<file path="src/rtl/fetch_stage_if.sv">
// Fetch-stage bus bundle: redirect/stall control, instruction-memory port,
// and the IF/ID register outputs.
//   master : the fetch stage (drives imem_pc and all if_id_* / status outputs)
//   slave  : the surrounding pipeline and instruction memory
interface fetch_stage_if #(
    parameter int PC_W  = 8,
    parameter int CNT_W = 16
);
    logic             stall;
    logic             redirect_valid;
    logic [PC_W-1:0]  redirect_target;
    logic [PC_W-1:0]  imem_pc;
    logic [31:0]      imem_instr;
    logic [31:0]      if_id_instr;
    logic [PC_W-1:0]  if_id_pc;
    logic [PC_W-1:0]  if_id_pc_plus4;
    logic             if_id_valid;
    logic             misalign_err;
    logic [CNT_W-1:0] fetch_count;

    modport master (
        input  stall, redirect_valid, redirect_target, imem_instr,
        output imem_pc, if_id_instr, if_id_pc, if_id_pc_plus4, if_id_valid,
               misalign_err, fetch_count
    );

    modport slave (
        output stall, redirect_valid, redirect_target, imem_instr,
        input  imem_pc, if_id_instr, if_id_pc, if_id_pc_plus4, if_id_valid,
               misalign_err, fetch_count
    );
endinterface

</file>
<file path="src/rtl/fetch_stage.sv">
// Instruction-fetch front end. Owns the PC, addresses a synchronous
// instruction memory (data returns one clock after the address), pairs each
// returned word with its fetch address and registers the pair into IF/ID.
// Ports:
//   clk, rst : clock, synchronous active-high reset
//   bus      : fetch_stage_if.master -- stall / redirect in, imem address out,
//              imem data in, IF/ID outputs, misalign pulse, delivered count
module fetch_stage #(
    parameter int              PC_W     = 8,
    parameter logic [PC_W-1:0] RESET_PC = '0,
    parameter logic [31:0]     NOP_WORD = 32'h0000_0000,
    parameter int              CNT_W    = 16
) (
    input  logic           clk,
    input  logic           rst,
    fetch_stage_if.master  bus
);
    // pc: next address to fetch; f_pc/f_valid: address whose word is on
    // imem_instr this cycle and whether that word is usable.
    logic [PC_W-1:0]  pc_q, pc_d;
    logic [PC_W-1:0]  f_pc_q, f_pc_d;
    logic             f_valid_q, f_valid_d;
    logic [31:0]      instr_q, instr_d;
    logic [PC_W-1:0]  id_pc_q, id_pc_d;
    logic [PC_W-1:0]  id_pc4_q, id_pc4_d;
    logic             id_valid_q, id_valid_d;
    logic             misalign_q, misalign_d;
    logic [CNT_W-1:0] cnt_q, cnt_d;

    // While stalled, re-present the in-flight address so the memory output
    // still matches f_pc when the stall releases.
    assign bus.imem_pc = bus.stall ? f_pc_q : pc_q;

    always_comb begin
        pc_d       = pc_q;
        f_pc_d     = f_pc_q;
        f_valid_d  = f_valid_q;
        instr_d    = instr_q;
        id_pc_d    = id_pc_q;
        id_pc4_d   = id_pc4_q;
        id_valid_d = id_valid_q;
        misalign_d = 1'b0;
        cnt_d      = cnt_q;

        if (bus.redirect_valid) begin
            // Flush: drop the in-flight word and the IF/ID contents; the
            // IF/ID address fields keep their last values.
            pc_d       = {bus.redirect_target[PC_W-1:2], 2'b00};
            f_valid_d  = 1'b0;
            instr_d    = NOP_WORD;
            id_valid_d = 1'b0;
            misalign_d = |bus.redirect_target[1:0];
        end else if (!bus.stall) begin
            f_pc_d     = pc_q;
            f_valid_d  = 1'b1;
            pc_d       = pc_q + PC_W'(4);
            instr_d    = f_valid_q ? bus.imem_instr : NOP_WORD;
            id_pc_d    = f_pc_q;
            id_pc4_d   = f_pc_q + PC_W'(4);
            id_valid_d = f_valid_q;
            if (f_valid_q) cnt_d = cnt_q + CNT_W'(1);
        end
    end

    always_ff @(posedge clk) begin
        if (rst) begin
            pc_q       <= RESET_PC;
            f_pc_q     <= RESET_PC;
            f_valid_q  <= 1'b0;
            instr_q    <= NOP_WORD;
            id_pc_q    <= '0;
            id_pc4_q   <= PC_W'(4);
            id_valid_q <= 1'b0;
            misalign_q <= 1'b0;
            cnt_q      <= '0;
        end else begin
            pc_q       <= pc_d;
            f_pc_q     <= f_pc_d;
            f_valid_q  <= f_valid_d;
            instr_q    <= instr_d;
            id_pc_q    <= id_pc_d;
            id_pc4_q   <= id_pc4_d;
            id_valid_q <= id_valid_d;
            misalign_q <= misalign_d;
            cnt_q      <= cnt_d;
        end
    end

    assign bus.if_id_instr    = instr_q;
    assign bus.if_id_pc       = id_pc_q;
    assign bus.if_id_pc_plus4 = id_pc4_q;
    assign bus.if_id_valid    = id_valid_q;
    assign bus.misalign_err   = misalign_q;
    assign bus.fetch_count    = cnt_q;
endmodule

</file>
<file path="src/flat_wrapper.sv">
// flat-port wrapper written by rule: the top's interface ports become plain ports
module fetch_stage_flat 
#(
    parameter int              PC_W     = 8,
    parameter logic [PC_W-1:0] RESET_PC = '0,
    parameter logic [31:0]     NOP_WORD = 32'h0000_0000,
    parameter int              CNT_W    = 16
)
  (clk, rst, bus_stall, bus_redirect_valid, bus_redirect_target, bus_imem_instr, bus_imem_pc, bus_if_id_instr, bus_if_id_pc, bus_if_id_pc_plus4, bus_if_id_valid, bus_misalign_err, bus_fetch_count);
  fetch_stage_if #(.PC_W(PC_W), .CNT_W(CNT_W)) bus_i ();
  input  logic clk;
  input  logic rst;
  input wire logic [$bits(bus_i.stall)-1:0] bus_stall;
  input wire logic [$bits(bus_i.redirect_valid)-1:0] bus_redirect_valid;
  input wire logic [$bits(bus_i.redirect_target)-1:0] bus_redirect_target;
  input wire logic [$bits(bus_i.imem_instr)-1:0] bus_imem_instr;
  output wire logic [$bits(bus_i.imem_pc)-1:0] bus_imem_pc;
  output wire logic [$bits(bus_i.if_id_instr)-1:0] bus_if_id_instr;
  output wire logic [$bits(bus_i.if_id_pc)-1:0] bus_if_id_pc;
  output wire logic [$bits(bus_i.if_id_pc_plus4)-1:0] bus_if_id_pc_plus4;
  output wire logic [$bits(bus_i.if_id_valid)-1:0] bus_if_id_valid;
  output wire logic [$bits(bus_i.misalign_err)-1:0] bus_misalign_err;
  output wire logic [$bits(bus_i.fetch_count)-1:0] bus_fetch_count;
  assign bus_i.stall = bus_stall;
  assign bus_i.redirect_valid = bus_redirect_valid;
  assign bus_i.redirect_target = bus_redirect_target;
  assign bus_i.imem_instr = bus_imem_instr;
  assign bus_imem_pc = bus_i.imem_pc;
  assign bus_if_id_instr = bus_i.if_id_instr;
  assign bus_if_id_pc = bus_i.if_id_pc;
  assign bus_if_id_pc_plus4 = bus_i.if_id_pc_plus4;
  assign bus_if_id_valid = bus_i.if_id_valid;
  assign bus_misalign_err = bus_i.misalign_err;
  assign bus_fetch_count = bus_i.fetch_count;
  fetch_stage #(.PC_W(PC_W), .RESET_PC(RESET_PC), .NOP_WORD(NOP_WORD), .CNT_W(CNT_W)) u_core (.clk(clk), .rst(rst), .bus(bus_i));
endmodule
</file>
<file path="config.mk">
export PLATFORM = asap7
export DESIGN_NAME = fetch_stage_flat
export DESIGN_NICKNAME = d
export VERILOG_FILES = /design/src/rtl/fetch_stage_if.sv /design/src/rtl/fetch_stage.sv /design/src/flat_wrapper.sv
export SDC_FILE = /design/constraint.sdc
export NUM_CORES = 1
export LEC_CHECK = 0
export BUFFER_PORTS_ARGS = -buffer_cell BUFx4_ASAP7_75t_R
export CAP_MARGIN = 5
export CORE_MARGIN = 2
export CORE_UTILIZATION = 34
export CORNER = TC
export DETAILED_ROUTE_END_ITERATION = 6
export PLACE_DENSITY_LB_ADDON = 0.3
export SLEW_MARGIN = 20
export SYNTH_ARGS = -nofsm -noshare
export SYNTH_HDL_FRONTEND = slang
export SYNTH_SLANG_ARGS = --single-unit
export TNS_END_PERCENT = 100
</file>
<file path="constraint.sdc">
# times in ps, capacitances in fF
create_clock -name clk -period 260 [get_ports clk]
set_input_delay 0 -clock clk [delete_from_list [all_inputs] [get_ports clk]]
set_output_delay 0 -clock clk [all_outputs]
set_load 2 [all_outputs]
</file>
# Yosys cells after proc, flatten, opt, wreduce, memory -nomap -nowiden
# Index checks and enable logic that the tools add are counted.
totals:
  output_inout_bits: 74
  in_bits: 44
  ff_bits: 83
  elab_cells: 25
classes:
  bitwise_logic: 2
  n_mux: 4
  eq_ne: 1
  n_addsub: 3
  n_reduce_logical: 5
ops:
  columns: ["op", "n"]
  rows:
  - ["two-way mux 32 bit", 1]
  - ["two-way mux 8 bit", 3]
  - ["adder 16 x 1 -> 16 bit (second input constant)", 1]
  - ["adder 8 x 3 -> 8 bit (second input constant)", 2]
  - ["OR reduction 2 bit", 3]
  - ["AND reduction 3 bit", 1]
  - ["!= test 2 x 1 -> 1 bit (second input constant)", 1]
  - ["NOT 1 bit", 2]
  - ["AND reduction 2 bit", 1]

# Longest topological paths before layout
# Gate-level depths: netlist (run 1).
depth:
  ltp_word: 3
  mapped_depth: 6
  ltp_nobuf: 4

# Worst setup path before layout (run 1)
# No wires, ideal clock.
synth_timing:
  path_kind: "register to register"
  startpoint: "register u_core.f_valid_q"
  endpoint: "register u_core.cnt_q[12], in the netlist u_core.bus.fetch_count[12]"
  stages_incl_launch_ff: 7
  arrival_time_ps: 251.1
  setup_time_ps: 20.9
  period_less_slack_ps: 272.0
  setup_slack_ps: -12.0
  required_ps: 239.1
  path_buffers: 2
  cell_sequence: "DFFHQNx1 -> OR5x1 -> BUFx3 -> OR4x1 -> BUFx6f -> OR4x1 -> AOI21x1"
synth_via:
  elab_chain_cells: 1
synth_rtl:
  columns: ["item", "line_no", "text"]
  rows:
  - ["from (decl)", "fetch_stage.sv:22", "logic f_valid_q, f_valid_d;"]
  - ["from (signal assigned)", "fetch_stage.sv:79", "f_valid_q <= f_valid_d;"]
  - ["AND reduction 3 bit (no line)", null, null]
  - ["to (signal assigned)", "fetch_stage.sv:85", "cnt_q <= cnt_d;"]
  - ["to (decl)", "fetch_stage.sv:28", "logic [CNT_W-1:0] cnt_q, cnt_d;"]
# No other way between the ends.
# A chain may end at the register's enable or synchronous reset.

# Final worst setup path (run 1)
layout_timing:
  startpoint: "register u_core.cnt_q[1], in the netlist u_core.bus.fetch_count[1]"
  endpoint: "register u_core.cnt_q[14], in the netlist u_core.bus.fetch_count[14]"
layout_via:
  elab_chain_cells: 1
layout_rtl:
  columns: ["item", "line_no", "text"]
  rows:
  - ["adder 16 x 1 -> 16 bit", "fetch_stage.sv:61", "if (f_valid_q) cnt_d = cnt_q + CNT_W'(1);"]
# No other way between the ends.

==> results of run 1 <==
==> per-layer routing <==
metal / GRT usage, % / routed length (um)
M4: 2.67 / 123
M6: 0 / 0
M2: 13.6 / 558
M5: 2.28 / 60
M7: 0 / 0
M3: 10.8 / 552
==> area by class of cell <==
type	instances	area [sq um]
well taps	88	2.57
repair buffers	227	20.5
clock buffers	16	2.14
inverters	77	3.37
fillers	714	70.6
multi-input cells	222	22.9
flip-flops and latches	79	23.0
==> worst max-delay path, delay by kind of cell, from the launching register on <==
kind                   cells  cell delay [ps]
DFF                        1               58
AOI/OAI and AO/OA          1               26
and+or+nand+nor            3              120
buffers and inverters      1               30
==> flip-flops by register name, indices dropped and copies added, names as in the netlist <==
| register | count |
|---|---|
| u_core.bus.if_id_valid | 1 |
| u_core.bus.if_id_instr | 32 |
| u_core.pc_q | 6 |
| u_core.bus.if_id_pc | 6 |
| u_core.bus.if_id_pc_plus4 | 8 |
| u_core.bus.misalign_err | 1 |
| u_core.bus.fetch_count | 16 |
| u_core.f_valid_q | 1 |
| u_core.f_pc_q | 8 |
==> cell families (layout without fill, tap and decap cells) <==
kind of cell / Yosys count / after routing
simple gates: 135 / 135
buf+inv: 103 / 320
compound gates: 83 / 83
flops: 79 / 79
xor+xnor: 4 / 4
==> worst max-delay path by stage <==
stage,start,to,slack (ps),cells after the start
global placement,u_core.bus.fetch_count[0]$_SDFFE_PP0P_,u_core.bus.fetch_count[14]$_SDFFE_PP0P_,15,5
global route,u_core.bus.fetch_count[1]$_SDFFE_PP0P_,u_core.bus.fetch_count[14]$_SDFFE_PP0P_,6,5
finish,u_core.bus.fetch_count[1]$_SDFFE_PP0P_,u_core.bus.fetch_count[14]$_SDFFE_PP0P_,12,5
detailed placement,u_core.bus.fetch_count[0]$_SDFFE_PP0P_,u_core.bus.fetch_count[14]$_SDFFE_PP0P_,9,5
floorplan,u_core.bus.fetch_count[1]$_SDFFE_PP0P_,u_core.bus.fetch_count[12]$_SDFFE_PP0P_,-5,6
CTS,u_core.bus.fetch_count[1]$_SDFFE_PP0P_,u_core.bus.fetch_count[14]$_SDFFE_PP0P_,12,5
==> layout by cell type (no fill, tap or decap) <==
cell type,netlist,final
AND2x2,57,57
AND3x1,13,13
AND3x2,1,1
AO21x1,9,9
AO22x1,33,33
AO31x2,1,1
AO32x1,4,4
AOI21x1,5,5
BUFx10,0,2
BUFx2,24,90
BUFx24,0,1
BUFx3,1,19
BUFx4,0,126
BUFx4f,0,2
BUFx6f,1,3
DFFHQNx1,79,79
INVx1,77,77
NAND2x1,23,23
NOR2x1,11,11
NOR3x1,2,2
OA211x2,9,9
OA21x2,16,16
OA31x2,2,2
OAI21x1,4,4
OR2x2,4,4
OR3x1,12,12
OR4x1,6,6
OR5x1,6,6
XNOR2x2,2,2
XOR2x2,2,2
==> power by group <==
| part | internal [mW] | leakage (nW) | switching (mW) |
|---|---|---|---|
| clock | 0.154 | 2.81 | 0.122 |
| sequential | 0.367 | 17.4 | 0.00573 |
| combinational | 0.0658 | 57.1 | 0.0430 |
==> what timing repair did <==
action,4_1_cts,5_1_grt
endpoints found under the hold margin,48,0
hold buffers,88,0
resized for setup,0,0
==> summary.md, run 1 <==
| Metric | Value |
|---|---|
| R2r setup slk | roughly 12 ps |
| Setup Fix Bufs, Post-CTS | 0 |
| DPL Wire Length | about 900 um |
| Syn Nets | ~450 |
| Main combinational cell family by area after synthesis | simple AND/OR/NAND/NOR gates |
| Crit Path Class | register to register |
| Crit path max-delay cell type | DFFHQNx1 |
| Non-filler instance count after layout | 709 |
| Time the worst path needs with I/O delays and setup | between 200 and 250 ps |
| Worst Hold Depth | 5 |
| Synth warn | 1 |
| Maxcap violations | 0 |
| Hold Startpoint | bus_imem_instr[2] |
| CP required | slightly above 300 ps |
| Crit start category | register |
| I/O Pins | between 100 and 150 |
| Area of placed instances | about 66 sq um |
| Crit path DAT | around 300 ps |
| Deepest clock path buffer count | 2 |
| Placer Congestion | roughly 0.55 |
| Final setup vio count | 0 |
| Simple-gate share of the synthesized area | between 20% and 30% |
| Routed WL | 1290 um |
| Die area | around 260 sq um |
| Area share of the largest cell type after synthesis | 45.0% |
| Crit Path Max Fanout | 6 |
| Area Overhead vs Synth | 45.2% |
| Row count | 44 |
| Final Cycle Share | between 90 and 100% |
| # diodes | 0 |
| PwrDens | 10200 nW/um^2 |
| Starting Density | between 30% and 40% |
| Largest net degree at the start of global routing | slightly above 50 |
| Sequential share of the synthesized area | between 40% and 50% |
| Die height | ~16 um |
| DR WL/cell | about 1.8 um |
| Synth cell types | 26 |
| RR Endpoint | u_core.bus.fetch_count[14]$_SDFFE_PP0P_ |
| Total power | ~0.76 mW |
| Global route total overflow | 0 |
| # H-tree levels | 3 |
| Post-synth top cells | 79 x DFFHQNx1, 77 x INVx1, 57 x AND2x2 |
| Worst-Margin Slew | just under 100 ps |
| Root Driver | BUFx4 |
| GRT Util Overall | under 10% |
| Worst Hold Class | input pin to register |
| Residual antenna-violating net count after detailed routing | 0 |
| Final hold violation count | 0 |
| Crit end category | register |
| CORE AREA | 145 sq um |
| RSZ-0062 raised after global routing | false |
| Cts bufs inserted | 9 |
| Final non-filler cell area | between 70 and 80 sq um |
| Status | completed |
| Final Core Density | between 50% and 60% |
| P_leak | between 70 and 80 nW |
| CTS tree | built |
| Most used standard cell by instance count after synthesis | DFFHQNx1 |
| CTS Sinks | 79 |
| Via/cell ratio | between 5 and 6 |
| Setup TNS | 0 ps |
| Post-synthesis adder-cell area fraction | 0% |
| DR iter-0 viols | between 80 and 90 |
| Dpl cells | roughly 600 |
| Area leader, netlist | DFFHQNx1 |
| Fin nets | 660 |
| Flops & latches, synth | slightly below 80 |
| Post-Synthesis Cells | approximately 400 |
| Final worst slack | roughly 12 ps |
| Worst-skew pair later-pin latency | roughly 64 ps |
| Critical path cell sequence | OR5x1, OR4x1, BUFx6f, OA31x2, NOR3x1 |
| Slew HR | between 60% and 70% |
| Worst Hold Slack | around 12 ps |
| Hold worst-path end | u_core.bus.if_id_instr[2]$_SDFFE_PP0N_ |
| Compound-Gate Fraction of Synth Area | roughly a fifth |
| Synth top area cells | DFFHQNx1 45%, AND2x2 9.7%, AO22x1 8.4%, INVx1 6.6%, NAND2x1 3.9% |
| Slew Limit Fails | 0 |
| Mapped Avg Cell Area | about 0.13 sq um |
| Primary FF master, synth | DFFHQNx1 |
| Via count | between 4000 and 5000 |
| Asr flop ratio synth | 0% |
| Pre-CTS setup slack | between 9 and 10 ps |
| Worst Skew | about 4.2 ps |
| Reg clk slew, reported paths | between 20 and 25 ps |
| Vias in the first global route | 3991 |
| PortBufs | 117 |
| VDD IR max | 0.00384 V |
| Max Clk Rate | just over 4 GHz |
| Reg2Reg Launch Point | u_core.bus.fetch_count[1]$_SDFFE_PP0P_ |
| Mapped Area | 51.2 sq um |
| Register-to-Register Path Depth | 5 |
| Die W | between 15 and 20 um |
| Share of cells above drive strength 1 | between 50 and 60% |
| CP max stage delay | 58 ps |
| DRC | 0 |
| First-pass GRT wire length | 2060 um |
| Drt first pass iters | 4 |
| XOR/XNOR Fraction of Synth Area | between 1 and 1.5% |
No activity file was read; power rests on OpenSTA's default activity.
==> run 2: changes to the inputs <==
--- a/config.mk
+++ b/config.mk
@@ -11,7 +11,7 @@
 export CORE_UTILIZATION = 34
 export CORNER = TC
 export DETAILED_ROUTE_END_ITERATION = 6
-export PLACE_DENSITY_LB_ADDON = 0.3
+export PLACE_DENSITY = 0.68
 export SLEW_MARGIN = 20
 export SYNTH_ARGS = -nofsm -noshare
 export SYNTH_HDL_FRONTEND = slang
==> summary.md, run 2 (same netlist as run 1, synthesis figures left out) <==
| Metric | Value |
|---|---|
| Status | completed |
| Crit Path Max Fanout | 6 |
| DRC | 0 |
| M4 Routed Length | 134 um |
| Routed WL | around 1300 um |
| Final worst slack | 8.83 ps |
| Commonest non-fill, non-tap cell in the layout | BUFx4 |
| Crit end category | register |
| Max FFs per register | 32 |
| Area Overhead vs Synth | 44.9% |
| PwrDens | between 10000 and 15000 nW/um^2 |
| CP required | 311 ps |
| VDD IR max | between 0.003 and 0.004 V |
| Via/cell ratio | between 5 and 6 |
| Die area | between 200 and 300 sq um |
| Deepest clock path buffer count | 2 |
| Highest routed layer | M5 |
| Comb power frac | between 10% and 20% |
| CP delay by family, top | simple AND/OR/NAND/NOR gates |
| Pre-CTS setup slack | approximately 11 ps |
| Sw Ratio | around a quarter |
| Placer Congestion | 0.555 |
| Post-CTS Hold Buffers | between 80 and 90 |
| # H-tree levels | 3 |
| Clock Power Share | roughly a third |
| Maxcap violations | 0 |
| Slew Limit Fails | 0 |
| Fin nets | 660 |
| R2r setup slk | 9 ps |
| Register share of total power | around 50% |
| Crit start category | register |
| P_leak | roughly 77 nW |
| Die height | between 15 and 20 um |
| CTS tree | built |
| Most frequent cells in the layout | 126 x BUFx4, 90 x BUFx2, 79 x DFFHQNx1, 77 x INVx1, 57 x AND2x2 |
| Internal power | between 0.5 and 0.6 mW |
| CTS Sinks | 79 |
| # fillers | 690 |
| Crit path max-delay cell type | DFFHQNx1 |
| Residual antenna-violating net count after detailed routing | 0 |
| Starting Density | between 30% and 40% |
| Largest net degree at the start of global routing | 51 |
| Final setup vio count | 0 |
| Final Cycle Share | a little over nine tenths |
| Vias in the first global route | approximately 4000 |
| Global route total overflow | 0 |
| Critical path cell sequence | OR5x1, OR4x1, BUFx6f, OA31x2, NOR3x1 |
| Worst Skew | 3.95 ps |
| Worst-Margin Slew | between 90 and 100 ps |
| Final hold violation count | 0 |
| Reg clk slew, reported paths | 24 ps |
| CP max stage delay | 57 ps |
| Drt first pass iters | 2 |
| Worst-skew pair later-pin latency | roughly 64 ps |
| Via count | between 4000 and 5000 |
| Row count | 44 |
| # diodes | 0 |
| Worst Hold Class | input pin to register |
| Setup Fix Bufs, Post-CTS | 0 |
| DR WL/cell | 1.84 um |
| Root Driver | BUFx4 |
| Die W | between 15 and 20 um |
| Switch Pwr | between 0.15 and 0.2 mW |
| M2 WL | roughly 530 um |
| Total power | approximately 0.74 mW |
| Time the worst path needs with I/O delays and setup | between 200 and 300 ps |
| Max Clk Rate | between 3 and 4 GHz |
| M3 Wirelength | between 500 and 600 um |
| Crit Path Class | register to register |
| First-pass GRT wire length | 2060 um |
| DPL Wire Length | approximately 920 um |
| Slew HR | 71.0% |
| Cts repair resizes | 0 |
| Cts bufs inserted | 9 |
| I/O Pins | around 120 |
| Crit path DAT | about 300 ps |
| DR iter-0 viols | between 70 and 80 |
| RSZ-0062 raised after global routing | false |
| PortBufs | 117 |
| CORE AREA | 145 sq um |
| Share of cells above drive strength 1 | 54.3% |
| CP bufs+invs | 1 |
| GRT Util Overall | under 10% |
==> run 2: cell count changes in the layout (fill, tap and decap cells not counted) <==
cell	before	now
BUFx10	2	1
INVx5	0	1
BUFx4f	2	1
INVx3	0	2
BUFx3	19	18
==> run 2: path summary, 6_finish.rpt <==
check / startpoint / to / cells after the start
worst max-delay path: u_core.bus.fetch_count[1]$_SDFFE_PP0P_ / u_core.bus.fetch_count[14]$_SDFFE_PP0P_ / 5
worst min-delay path: bus_stall / u_core.bus.fetch_count[2]$_SDFFE_PP0P_ / 5
worst max register to register: u_core.bus.fetch_count[1]$_SDFFE_PP0P_ / u_core.bus.fetch_count[14]$_SDFFE_PP0P_ / 5
worst min register to register: u_core.bus.fetch_count[12]$_SDFFE_PP0P_ / u_core.bus.fetch_count[12]$_SDFFE_PP0P_ / 1
==> run 2: tightest hold or removal path: stages <==
cell	delay (ps)
BUFx4	21
OR5x1	23
BUFx3	22
NAND2x1	9
AND3x1	15
==> run 2: final cells by class <==
class / instances / area (sq um) / share of cell area [%]
sequential: 79 / 23.0 / 31.0
inverter: 77 / 3.37 / 4.53
clock buffer: 13 / 1.75 / 2.36
timing repair buffer: 227 / 20.4 / 27.5
tap: 88 / 2.57 / 3.46
clock inverter: 3 / 0.248 / 0.334
multi-input combinational: 222 / 22.9 / 30.8
==> run 2: power groups by stage <==
stage / registers [mW] / logic, mW / clock network, mW
final: 0.373 / 0.109 / 0.262
after global routing: 0.373 / 0.114 / 0.278
after CTS: 0.373 / 0.109 / 0.266
after detailed placement: 0.388 / 0.0866 / 0
after global placement: 0.388 / 0.0862 / 0
after floorplan: 0.388 / 0.0506 / 0
==> run 2: metal layers <==
metal | up-vias | track usage (%)
M7 | - | 0
M6 | 0 | 0
M5 | 0 | 2.47
M4 | 71 | 3.19
M3 | 240 | 11.1
M2 | 2194 | 12.9
M1 | 1730 | -
==> run 2: stage by stage <==
step	hold slack [ps]	util, %	std cells	instance area [sq um]	TNS [ps]
floorplan	6.95	-	404	51.2	-4.71
global placement	31.2	45.4	604	65.8	0
detailed placement	31.6	45.4	604	65.8	0
CTS	6.20	51.2	709	74.3	0
global route	6.21	51.2	709	74.3	0
finish	9.89	51.2	709	74.3	0
